<file path="src/rtl/i2c_bus_arbiter.sv">
// Round-robin I2C bus arbiter for N_REQ on-chip masters with START/STOP detection and bus-free qualification.
// Define GRANT_WATCHDOG_EN to build in the grant watchdog that revokes a stalled owner after TIMEOUT_CYCLES.
module i2c_bus_arbiter #(
   parameter int unsigned N_REQ           = 2,
   parameter int unsigned BUS_FREE_CYCLES = 16,
   parameter int unsigned TIMEOUT_CYCLES  = 1024
) (
   input  logic             clk,
   input  logic             rst,
   input  logic             scl_in,
   input  logic             sda_in,
   input  logic             scl_rise,
   input  logic             scl_fall,
   input  logic             sda_rise,
   input  logic             sda_fall,
   input  logic [N_REQ-1:0] req,
   input  logic [N_REQ-1:0] done,
   output logic [N_REQ-1:0] grant,
   output logic             bus_busy,
   output logic             start_det,
   output logic             stop_det,
   output logic             timeout
);

   localparam int unsigned PW = $clog2(N_REQ);
   localparam int unsigned CW = $clog2(BUS_FREE_CYCLES);
   localparam logic [CW-1:0]    CNT_LAST  = CW'(BUS_FREE_CYCLES - 1);
   localparam logic [N_REQ-1:0] GRANT_ONE = N_REQ'(1);

   if (N_REQ < 2 || N_REQ > 4 || BUS_FREE_CYCLES < 2 || TIMEOUT_CYCLES < 2) begin : g_param_check
      $error("i2c_bus_arbiter: parameter out of range");
   end

   typedef enum logic [1:0] {WAIT_FREE, IDLE, GRANT, BUSY_EXT} state_t;

   state_t          state;
   logic [CW-1:0]   idle_cnt;
   logic [PW-1:0]   rr_ptr;
   logic [PW-1:0]   rr_win;
   logic [PW-1:0]   cand;
   int unsigned     idx;
   logic            start_c;
   logic            stop_c;
   logic            line_clean;
   logic            owner_release;

   assign start_c       = sda_fall & scl_in;
   assign stop_c        = sda_rise & scl_in;
   assign line_clean    = scl_in & sda_in & ~(scl_rise | scl_fall | sda_rise | sda_fall);
   assign owner_release = (|(grant & done)) | ~(|(grant & req)) | stop_c;

   // Scan downward so the candidate closest above rr_ptr is the last one written.
   always_comb begin
      rr_win = rr_ptr;
      cand   = '0;
      idx    = 0;
      for (int unsigned i = N_REQ; i >= 1; i--) begin
         idx = 32'(rr_ptr) + i;
         if (idx >= N_REQ) idx = idx - N_REQ;
         cand = PW'(idx);
         if (req[cand]) rr_win = cand;
      end
   end

`ifdef GRANT_WATCHDOG_EN
   localparam int unsigned WW = $clog2(TIMEOUT_CYCLES);
   localparam logic [WW-1:0] WD_LAST = WW'(TIMEOUT_CYCLES - 1);
   logic [WW-1:0] wd_cnt;
`else
   assign timeout = 1'b0;
`endif

   always_ff @(posedge clk or posedge rst) begin
      if (rst) begin
         state     <= WAIT_FREE;
         idle_cnt  <= '0;
         rr_ptr    <= PW'(N_REQ - 1);
         grant     <= '0;
         bus_busy  <= 1'b1;
         start_det <= 1'b0;
         stop_det  <= 1'b0;
`ifdef GRANT_WATCHDOG_EN
         wd_cnt    <= '0;
         timeout   <= 1'b0;
`endif
      end else begin
         start_det <= start_c;
         stop_det  <= stop_c;
`ifdef GRANT_WATCHDOG_EN
         timeout   <= 1'b0;
`endif
         case (state)
            WAIT_FREE: begin
               if (start_c) begin
                  state    <= BUSY_EXT;
                  idle_cnt <= '0;
               end else if (!line_clean) begin
                  idle_cnt <= '0;
               end else if (idle_cnt == CNT_LAST) begin
                  state    <= IDLE;
                  bus_busy <= 1'b0;
               end else begin
                  idle_cnt <= idle_cnt + 1'b1;
               end
            end
            IDLE: begin
               if (start_c) begin
                  state    <= BUSY_EXT;
                  bus_busy <= 1'b1;
               end else if (|req) begin
                  state    <= GRANT;
                  bus_busy <= 1'b1;
                  grant    <= GRANT_ONE << rr_win;
                  rr_ptr   <= rr_win;
`ifdef GRANT_WATCHDOG_EN
                  wd_cnt   <= '0;
`endif
               end
            end
            GRANT: begin
               if (owner_release) begin
                  state    <= WAIT_FREE;
                  grant    <= '0;
                  idle_cnt <= '0;
               end
`ifdef GRANT_WATCHDOG_EN
               else if (scl_rise | scl_fall) begin
                  wd_cnt <= '0;
               end else if (wd_cnt == WD_LAST) begin
                  state    <= WAIT_FREE;
                  grant    <= '0;
                  idle_cnt <= '0;
                  timeout  <= 1'b1;
               end else begin
                  wd_cnt <= wd_cnt + 1'b1;
               end
`endif
            end
            BUSY_EXT: begin
               if (stop_c) begin
                  state    <= WAIT_FREE;
                  idle_cnt <= '0;
               end
            end
            default: begin
               state <= WAIT_FREE;
               grant <= '0;
            end
         endcase
      end
   end

endmodule

</file>
<file path="config.mk">
export PLATFORM = asap7
export DESIGN_NAME = i2c_bus_arbiter
export DESIGN_NICKNAME = d
export VERILOG_FILES = /design/src/rtl/i2c_bus_arbiter.sv
export SDC_FILE = /design/constraint.sdc
export NUM_CORES = 1
export LEC_CHECK = 0
export BUFFER_PORTS_ARGS = -buffer_cell BUFx2_ASAP7_75t_R
export CAP_MARGIN = 5
export CORE_MARGIN = 1
export CORE_UTILIZATION = 49
export CORNER = BC
export DETAILED_ROUTE_END_ITERATION = 6
export GPL_TIMING_DRIVEN = 0
export PLACE_DENSITY = 0.84
export SLEW_MARGIN = 20
export SYNTH_ARGS = -nofsm -noshare
export SYNTH_HDL_FRONTEND = slang
export SYNTH_SLANG_ARGS = --single-unit
</file>
<file path="constraint.sdc">
# times in ps, capacitances in fF
create_clock -name clk -period 183 [get_ports clk]
set_clock_uncertainty 10 [all_clocks]
set_input_delay 27.45 -clock clk [delete_from_list [all_inputs] [get_ports clk]]
set_output_delay 27.45 -clock clk [all_outputs]
set_load 1 [all_outputs]
</file>
<file path="asap7_excerpts/config.mk">
# Some lines of asap7/config.mk
# The design's config.mk overrides what is set with ?=.
export DONT_USE_CELLS          = *x1p*_ASAP7* *xp*_ASAP7*
export DONT_USE_CELLS          += SDF* ICG*
export PLACE_DENSITY ?= 0.60
export MIN_ROUTING_LAYER       ?= M2
export MIN_CLK_ROUTING_LAYER   ?= M4
export MAX_ROUTING_LAYER       ?= M7
</file>
<file path="asap7_excerpts/tech.lef">
# Some lines of asap7/lef/asap7_tech_1x_201209.lef
LAYER M2
  TYPE ROUTING ;
  DIRECTION HORIZONTAL ;
  WIDTH 0.018 ;
  PITCH 0.045 0.036 ;
END M2
LAYER M3
  TYPE ROUTING ;
  DIRECTION VERTICAL ;
  PITCH 0.036 ;
  WIDTH 0.018 ;
END M3
LAYER M4
  TYPE ROUTING ;
  DIRECTION HORIZONTAL ;
  PITCH 0.048 ;
  WIDTH 0.024 ;
END M4
LAYER M5
  TYPE ROUTING ;
  DIRECTION VERTICAL ;
  PITCH 0.048 ;
  WIDTH 0.024 ;
END M5
LAYER M6
  TYPE ROUTING ;
  DIRECTION HORIZONTAL ;
  PITCH 0.064 ;
  WIDTH 0.032 ;
END M6
LAYER M7
  TYPE ROUTING ;
  DIRECTION VERTICAL ;
  PITCH 0.064 ;
  WIDTH 0.032 ;
  TYPE ROUTING ;
  DIRECTION VERTICAL ;
END M7
# Some lines of asap7/lef/asap7sc7p5t_28_R_1x_220121a.lef
SITE asap7sc7p5t
  CLASS CORE ;
  SIZE 0.054 BY 0.270 ;
END asap7sc7p5t
</file>
<file path="asap7_excerpts/setRC.tcl">
# Some lines of asap7/setRC.tcl
# Resistance in kohm and capacitance in fF, per um of wire. Final timing uses extracted values instead.
set_layer_rc -layer M2 -resistance 4.62311E-02 -capacitance 1.84542E-01
set_layer_rc -layer M3 -resistance 3.63251E-02 -capacitance 1.53955E-01
set_layer_rc -layer M4 -resistance 2.03083E-02 -capacitance 1.89434E-01
set_layer_rc -layer M5 -resistance 1.93005E-02 -capacitance 1.71593E-01
set_layer_rc -layer M6 -resistance 1.18619E-02 -capacitance 1.76146E-01
set_layer_rc -layer M7 -resistance 1.25311E-02 -capacitance 1.47030E-01
set_wire_rc -signal -resistance 3.23151E-02 -capacitance 1.73323E-01
set_wire_rc -clock -resistance 5.13971E-02 -capacitance 1.44549E-01
</file>
<file path="asap7_excerpts/cells.lib">
/* Excerpt of the cell library that the flow read, with its values unchanged. It holds, for a
   selection of cell families, the type with the most instances after synthesis. It also covers part
   of the worst setup path after layout. Some of that path's arcs have their delay table, in full.
   Where several tables fit an arc's edges, the slowest sets its delay; tables that set no delay on
   this path are left out. All files have the units and conditions of the first. Everything else is
   left out. */
/* asap7/lib/NLDM/asap7sc7p5t_AO_RVT_FF_nldm_211120.lib.gz */
library (asap7sc7p5t_AO_RVT_FF_nldm_211120) {
  delay_model : table_lookup;
  capacitive_load_unit (1,ff);
  leakage_power_unit : "1pW";
  time_unit : "1ps";
  voltage_unit : "1V";
  input_threshold_pct_fall : 50;
  input_threshold_pct_rise : 50;
  nom_temperature : 0;
  nom_voltage : 0.77;
  output_threshold_pct_fall : 50;
  output_threshold_pct_rise : 50;
  slew_lower_threshold_pct_fall : 10;
  slew_lower_threshold_pct_rise : 10;
  slew_upper_threshold_pct_fall : 90;
  slew_upper_threshold_pct_rise : 90;
  operating_conditions (PVT_0P77V_0C) {
    process : 1;
    temperature : 0;
    voltage : 0.77;
  }
  lu_table_template (delay_template_7x7_x1) {
    variable_1 : input_net_transition;
    variable_2 : total_output_net_capacitance;
  }
  cell (AO211x2_ASAP7_75t_R) {
    area : 0.23328;
    pin (Y) {
      direction : output;
      function : "(A1 * A2) + (B) + (C)";
      timing () {
        related_pin : "B";
        timing_sense : positive_unate;
        timing_type : combinational;
        when : "(A1 * !A2 * !C)";
        cell_rise (delay_template_7x7_x1) {
          index_1 ("5, 10, 20, 40, 80, 160, 320");
          index_2 ("1.44, 2.88, 5.76, 11.52, 23.04, 46.08, 92.16");
          values ( \
            "17.3594, 19.9126, 24.2706, 32.1995, 47.5286, 77.9693, 138.749", \
            "18.7675, 21.3153, 25.663, 33.5975, 48.9304, 79.3774, 140.16", \
            "21.8675, 24.4026, 28.7498, 36.6788, 52.0194, 82.4707, 143.257", \
            "26.898, 29.5232, 33.9031, 41.8965, 57.2103, 87.6898, 148.484", \
            "33.9506, 36.7238, 41.2305, 49.264, 64.7629, 95.1945, 155.995", \
            "43.7911, 46.8395, 51.5808, 59.716, 75.1002, 105.592, 166.576", \
            "57.8653, 61.2941, 66.5592, 75.0326, 90.4952, 120.939, 181.73" \
          );
        }
      }
    }
    pin (A1) {
      direction : input;
      capacitance : 0.99904;
    }
    pin (A2) {
      direction : input;
      capacitance : 0.946684;
    }
    pin (B) {
      direction : input;
      capacitance : 0.903784;
    }
    pin (C) {
      direction : input;
      capacitance : 0.944065;
    }
  }
  cell (AO21x1_ASAP7_75t_R) {
    area : 0.08748;
    leakage_power () {
      value : 82.0151;
    }
    pin (Y) {
      direction : output;
      function : "(A1 * A2) + (B)";
    }
    pin (A1) {
      direction : input;
      capacitance : 0.620008;
    }
    pin (A2) {
      direction : input;
      capacitance : 0.634173;
    }
    pin (B) {
      direction : input;
      capacitance : 0.634463;
    }
  }
}
/* asap7/lib/NLDM/asap7sc7p5t_INVBUF_RVT_FF_nldm_220122.lib.gz */
library (asap7sc7p5t_INVBUF_RVT_FF_nldm_211120) {
  cell (INVx1_ASAP7_75t_R) {
    area : 0.04374;
    leakage_power () {
      value : 32.6162;
    }
    pin (Y) {
      direction : output;
      function : "!A";
    }
    pin (A) {
      direction : input;
      capacitance : 0.683716;
    }
  }
}
/* asap7/lib/NLDM/asap7sc7p5t_OA_RVT_FF_nldm_211120.lib.gz */
library (asap7sc7p5t_OA_RVT_FF_nldm_211120) {
  lu_table_template (delay_template_7x7_x1) {
    variable_1 : input_net_transition;
    variable_2 : total_output_net_capacitance;
  }
  cell (OA211x2_ASAP7_75t_R) {
    area : 0.11664;
    leakage_power () {
      value : 109.87;
    }
    pin (Y) {
      direction : output;
      function : "(A1 * B * C) + (A2 * B * C)";
    }
    pin (A1) {
      direction : input;
      capacitance : 0.541166;
    }
    pin (A2) {
      direction : input;
      capacitance : 0.570419;
    }
    pin (B) {
      direction : input;
      capacitance : 0.437017;
    }
    pin (C) {
      direction : input;
      capacitance : 0.447261;
    }
  }
  cell (OA21x2_ASAP7_75t_R) {
    area : 0.10206;
    pin (Y) {
      direction : output;
      function : "(A1 * B) + (A2 * B)";
      timing () {
        related_pin : "A2";
        timing_sense : positive_unate;
        timing_type : combinational;
        cell_rise (delay_template_7x7_x1) {
          index_1 ("5, 10, 20, 40, 80, 160, 320");
          index_2 ("1.44, 2.88, 5.76, 11.52, 23.04, 46.08, 92.16");
          values ( \
            "15.2143, 17.7537, 22.1247, 30.0631, 45.4002, 75.8248, 136.576", \
            "16.5926, 19.1316, 23.4977, 31.4478, 46.7988, 77.2226, 137.975", \
            "19.3188, 21.8512, 26.2193, 34.1652, 49.5141, 79.9477, 140.704", \
            "23.0486, 25.6471, 30.0836, 38.1596, 53.4996, 83.9296, 144.691", \
            "27.9889, 30.6304, 35.08, 43.1209, 58.5988, 89.0958, 149.844", \
            "34.1235, 36.9987, 41.5767, 49.6588, 64.9275, 95.4723, 156.282", \
            "41.4966, 44.7201, 49.645, 57.9895, 73.3779, 103.632, 164.604" \
          );
        }
      }
    }
    pin (A1) {
      direction : input;
      capacitance : 0.618357;
    }
    pin (A2) {
      direction : input;
      capacitance : 0.64849;
    }
    pin (B) {
      direction : input;
      capacitance : 0.636321;
    }
  }
}
/* asap7/lib/NLDM/asap7sc7p5t_SEQ_RVT_FF_nldm_220123.lib */
library (asap7sc7p5t_SEQ_RVT_FF_nldm_220123) {
  cell (DFFASRHQNx1_ASAP7_75t_R) {
    area : 0.37908;
    leakage_power () {
      value : 190.671;
    }
    pin (QN) {
      direction : output;
      function : "IQN";
    }
    pin (CLK) {
      direction : input;
      capacitance : 0.503152;
    }
    pin (D) {
      direction : input;
      capacitance : 0.623429;
    }
    pin (RESETN) {
      direction : input;
      capacitance : 0.802909;
    }
    pin (SETN) {
      direction : input;
      capacitance : 1.16446;
    }
    ff (IQN,IQNN) {
      clear : "!SETN";
      clocked_on : "CLK";
      next_state : "!D";
      preset : "!RESETN";
    }
  }
}
</file>
The excerpt's cells in the synthesized netlist
{ "synth_cells_by_type": {"columns": ["cell", "count", "total_area_um2"], "rows": [
  ["INVx1", 20, 0.875],
  ["DFFASRHQNx1", 12, 4.549],
  ["AO21x1", 9, 0.787],
  ["OA211x2", 6, 0.700],
  ["OA21x2", 6, 0.612],
  ["AO211x2", 1, 0.233],
  ["other types (19)", 37, 3.616],
  ["all cells", 91, 11.372]
]} }

Slew, load and delay along the final worst setup path
With extracted wires. A load is pins plus wire; the timer also models wire resistance, so a delay can differ from the table's value at that load.
{ "layout_path_start": {"kind": "reg-to-reg", "launch_clock_arrival_ps": 30.6} }
{ "layout_arcs": {"columns": ["cell", "pins", "edges", "input_wire_delay_ps", "input_transition_ps", "fanout", "load_cap_fF", "arc_delay_ps", "t_out_ps"], "rows": [
  ["DFFASRHQNx1", "CLK->QN", "rise->rise", 0.0, 17.4, 2, 2.17, 46.9, 77.4],
  ["BUFx6f", "A->Y", "rise->rise", 0.2, 23.3, 10, 7.91, 18.5, 96.1],
  ["AND5x1", "E->Y", "rise->rise", 0.2, 12.0, 1, 0.69, 30.1, 126.4],
  ["AO21x2", "A2->Y", "rise->rise", 0.0, 12.1, 6, 6.60, 24.7, 151.2],
  ["OA21x2", "A2->Y", "rise->rise", 0.8, 24.8, 1, 1.03, 19.5, 171.5],
  ["AO211x2", "B->Y", "rise->rise", 0.1, 7.7, 1, 0.68, 16.8, 188.3]
]} }
{ "layout_path_end": {"t_arrival_ps": 188.4, "required_time_ps": 190.0, "setup_slack_ps": 1.6} }

==> results.toml <==
[power_and_ir_drop]
leakage_nw = 7.71
power_density_nw_per_um2 = 23600
vdd_drop_max_mv = 6.55
power_uw = 345

[detailed_routing]
post_drt_wl_per_cell_um = 1.29
drtIter0Drc = 21
routed_wl_um = 204
route.layer.m2.wl_um = 72
firstDrtPassIters = 2
dr_wl_m4_um = 25
wl_m3_um = 98
num_vias = 948
via_per_inst = 6.00
antenna_left = 0
drc = 0

[worst_hold_path]
worstHoldPathType = "in -> async"

[synthesis]
ys_warn_count = 1
synthArstFlopShare = 1.00
yosysMostFrequentCell = "INVx1"
synth.distinct_cells = 25
yosys-top-cells-count = "INVx1, DFFASRHQNx1, AO21x1"
mappedNetlistArea_um2 = 11.4
avgSynthCellArea_um2 = 0.125
synth_seq_cells = 12
ys.flop_type = "DFFASRHQNx1"
ys_seq_area_frac = 0.400
synth.top_cell.area_share = 0.400
synth_top_cells_by_area = "DFFASRHQNx1, INVx1, AO21x1"
yosys.area.top_type = "DFFASRHQNx1"
syn_inst = 91

[setup_path]
cp.arrival_ps = 188
worstPathCellList = "BUFx6f, AND5x1, AO21x2, OA21x2, AO211x2"
critPathKind = "reg -> reg"
path_max_fanout = 10
cp-start-kind = "flop"
slowest_delay_ps = 47
slowest_stage = "DFFASRHQNx1"
cp-end-kind = "flop"
cp.required_ps = 190

[cts]
clock_sinks = 12
cts_hold_buf = 0
root_buffer = "BUFx2"
cts_tree = "done"
cts_inserted_buffers = 3
clk_path_buf_depth = 2
clk_pin_slew_worst_paths_ps = 17
htreeDepth = 1
clk_latency_ps = 31

[cells_and_area]
syn_to_final_growth_pct = 28.9
utilization = 0.672
n_fill_cell = 122
final_nets = 137
antenna_cells = 0
drive_above_1_share = 0.379
fin_cells = 158

[status]
outcome = "completed"

[floorplan]
io-pin-count = 18
die_w_um = 6.82
die_y_um = 6.82
initial_core_util = 0.521
core_region_area_um2 = 21.8
dieArea_um2 = 46.5
row_count = 17

[timing]
fin_crit_ps = 181
hold_viol = 0
slew_headroom = 0.759
slew_viol_final = 0
tightest_slew_ps = 77.0
clock.fmax_mhz = 5510
fin_crit_sh = 0.991
setup_viol = 0
rsz0062_at_grt = "false"

[grt]
grt_max_degree = 13
grt_first_pass_wirelength_um = 338
grt_pass1_vias = 832
grt-ovfl-total = 0
track_usage = 0.0587

[flow_run]
maxCapViolCount = 0

[placed_design]
dp_hpwl_um = 160
place.gp.congestion = 0.486
port_buffers = 16
place_inst = 152
## routing by layer
metal	vias up	track usage	part of all wire
M2	512	0.132	0.35
M3	65	0.109	0.48
M1	359	-	-
M6	0	0	0
M4	12	0.0257	0.12
M5	0	0.0234	0.034
M7	-	0	0
## cell families after synthesis
| kind of cell | count (synthesis) | share of synthesized area |
|---|---|---|
| flip-flops | 12 | 0.400 |
| buffers and inverters | 24 | 0.112 |
| AND/OR/NAND/NOR | 25 | 0.204 |
| other | 2 | 0.00769 |
| AO/OA/AOI/OAI | 28 | 0.277 |
## power breakdown
part	total (mW)	internal, mW	switching, mW
Sequential	0.112	0.0986	0.0133
Combinational	0.154	0.0748	0.0790
Clock	0.0797	0.0464	0.0332
## state kept, by name, indices dropped and copies added (netlist names)
signal     flops
idle_cnt       4
rr_ptr         1
state          2
grant          2
bus_busy       1
start_det      1
stop_det       1
## worst max-delay path, delay by kind of cell (launching register included)
kind	cells	cell delay (ps)
AOI/OAI and AO/OA	3	61
DFF	1	47
and+or+nand+nor	1	30
buffers and inverters	1	19
## area by class of cell
type	instances	area, um^2	area share
Buffer	2	0.219	0.0149
Clock buffer	4	0.394	0.0269
Inverter	21	0.962	0.0657
Multi-Input combinational cell	53	5.54	0.378
Sequential cell	12	4.55	0.310
Tap cell	34	0.991	0.0677
Tie cell	13	0.569	0.0388
Timing Repair Buffer	19	1.43	0.0975
## cell usage in the layout (no fill, tap or decap), drive strengths merged, types with 4 or more instances in the layout
cell / netlist / layout
INV: 21 / 21
OA211: 6 / 6
AO21: 9 / 9
DFFASRHQN: 12 / 12
BUF: 3 / 25
NAND2: 4 / 4
NOR2: 4 / 4
OA21: 6 / 6
AND5: 4 / 4
TIEHI: 1 / 12
## per-stage QoR
| stage | worst slack, ps | cell area, um^2 | setup TNS [ps] | hold WS, ps |
|---|---|---|---|---|
| after floorplan | 4.20 | 11.9 | 0 | 19.4 |
| after global placement | -0.204 | 14.0 | -0.204 | 28.7 |
| after detailed placement | -1.56 | 14.0 | -1.56 | 29.3 |
| after CTS | 1.07 | 14.5 | 0 | 2.12 |
| after global routing | 0.328 | 14.7 | 0 | 2.58 |
| final | 1.64 | 14.7 | 0 | 1.43 |
## what timing repair did
action,CTS,global route
pin swaps,1,2
gates resized for setup,2,1
setup endpoints to repair,2,4
setup buffers,0,3
## worst paths after layout
| path | start | end | slack (ps) | cells past startpoint |
|---|---|---|---|---|
| min in group clk | sda_rise | stop_det$_DFF_PP0_ | 3 | 3 |
| max in group asynchronous | rst | rr_ptr$_DFFE_PP1P_ | 126 | 2 |
| worst min-delay path | rst | grant[0]$_DFFE_PP0P_ | 1 | 2 |
| worst max-delay path | state[1]$_DFFE_PP0P_ | idle_cnt[3]$_DFFE_PP0P_ | 2 | 5 |
| worst min register to register | bus_busy$_DFFE_PP1P_ | bus_busy$_DFFE_PP1P_ | 29 | 1 |
| worst max register to register | state[1]$_DFFE_PP0P_ | idle_cnt[3]$_DFFE_PP0P_ | 2 | 5 |
(Power assumes the default switching activity.)
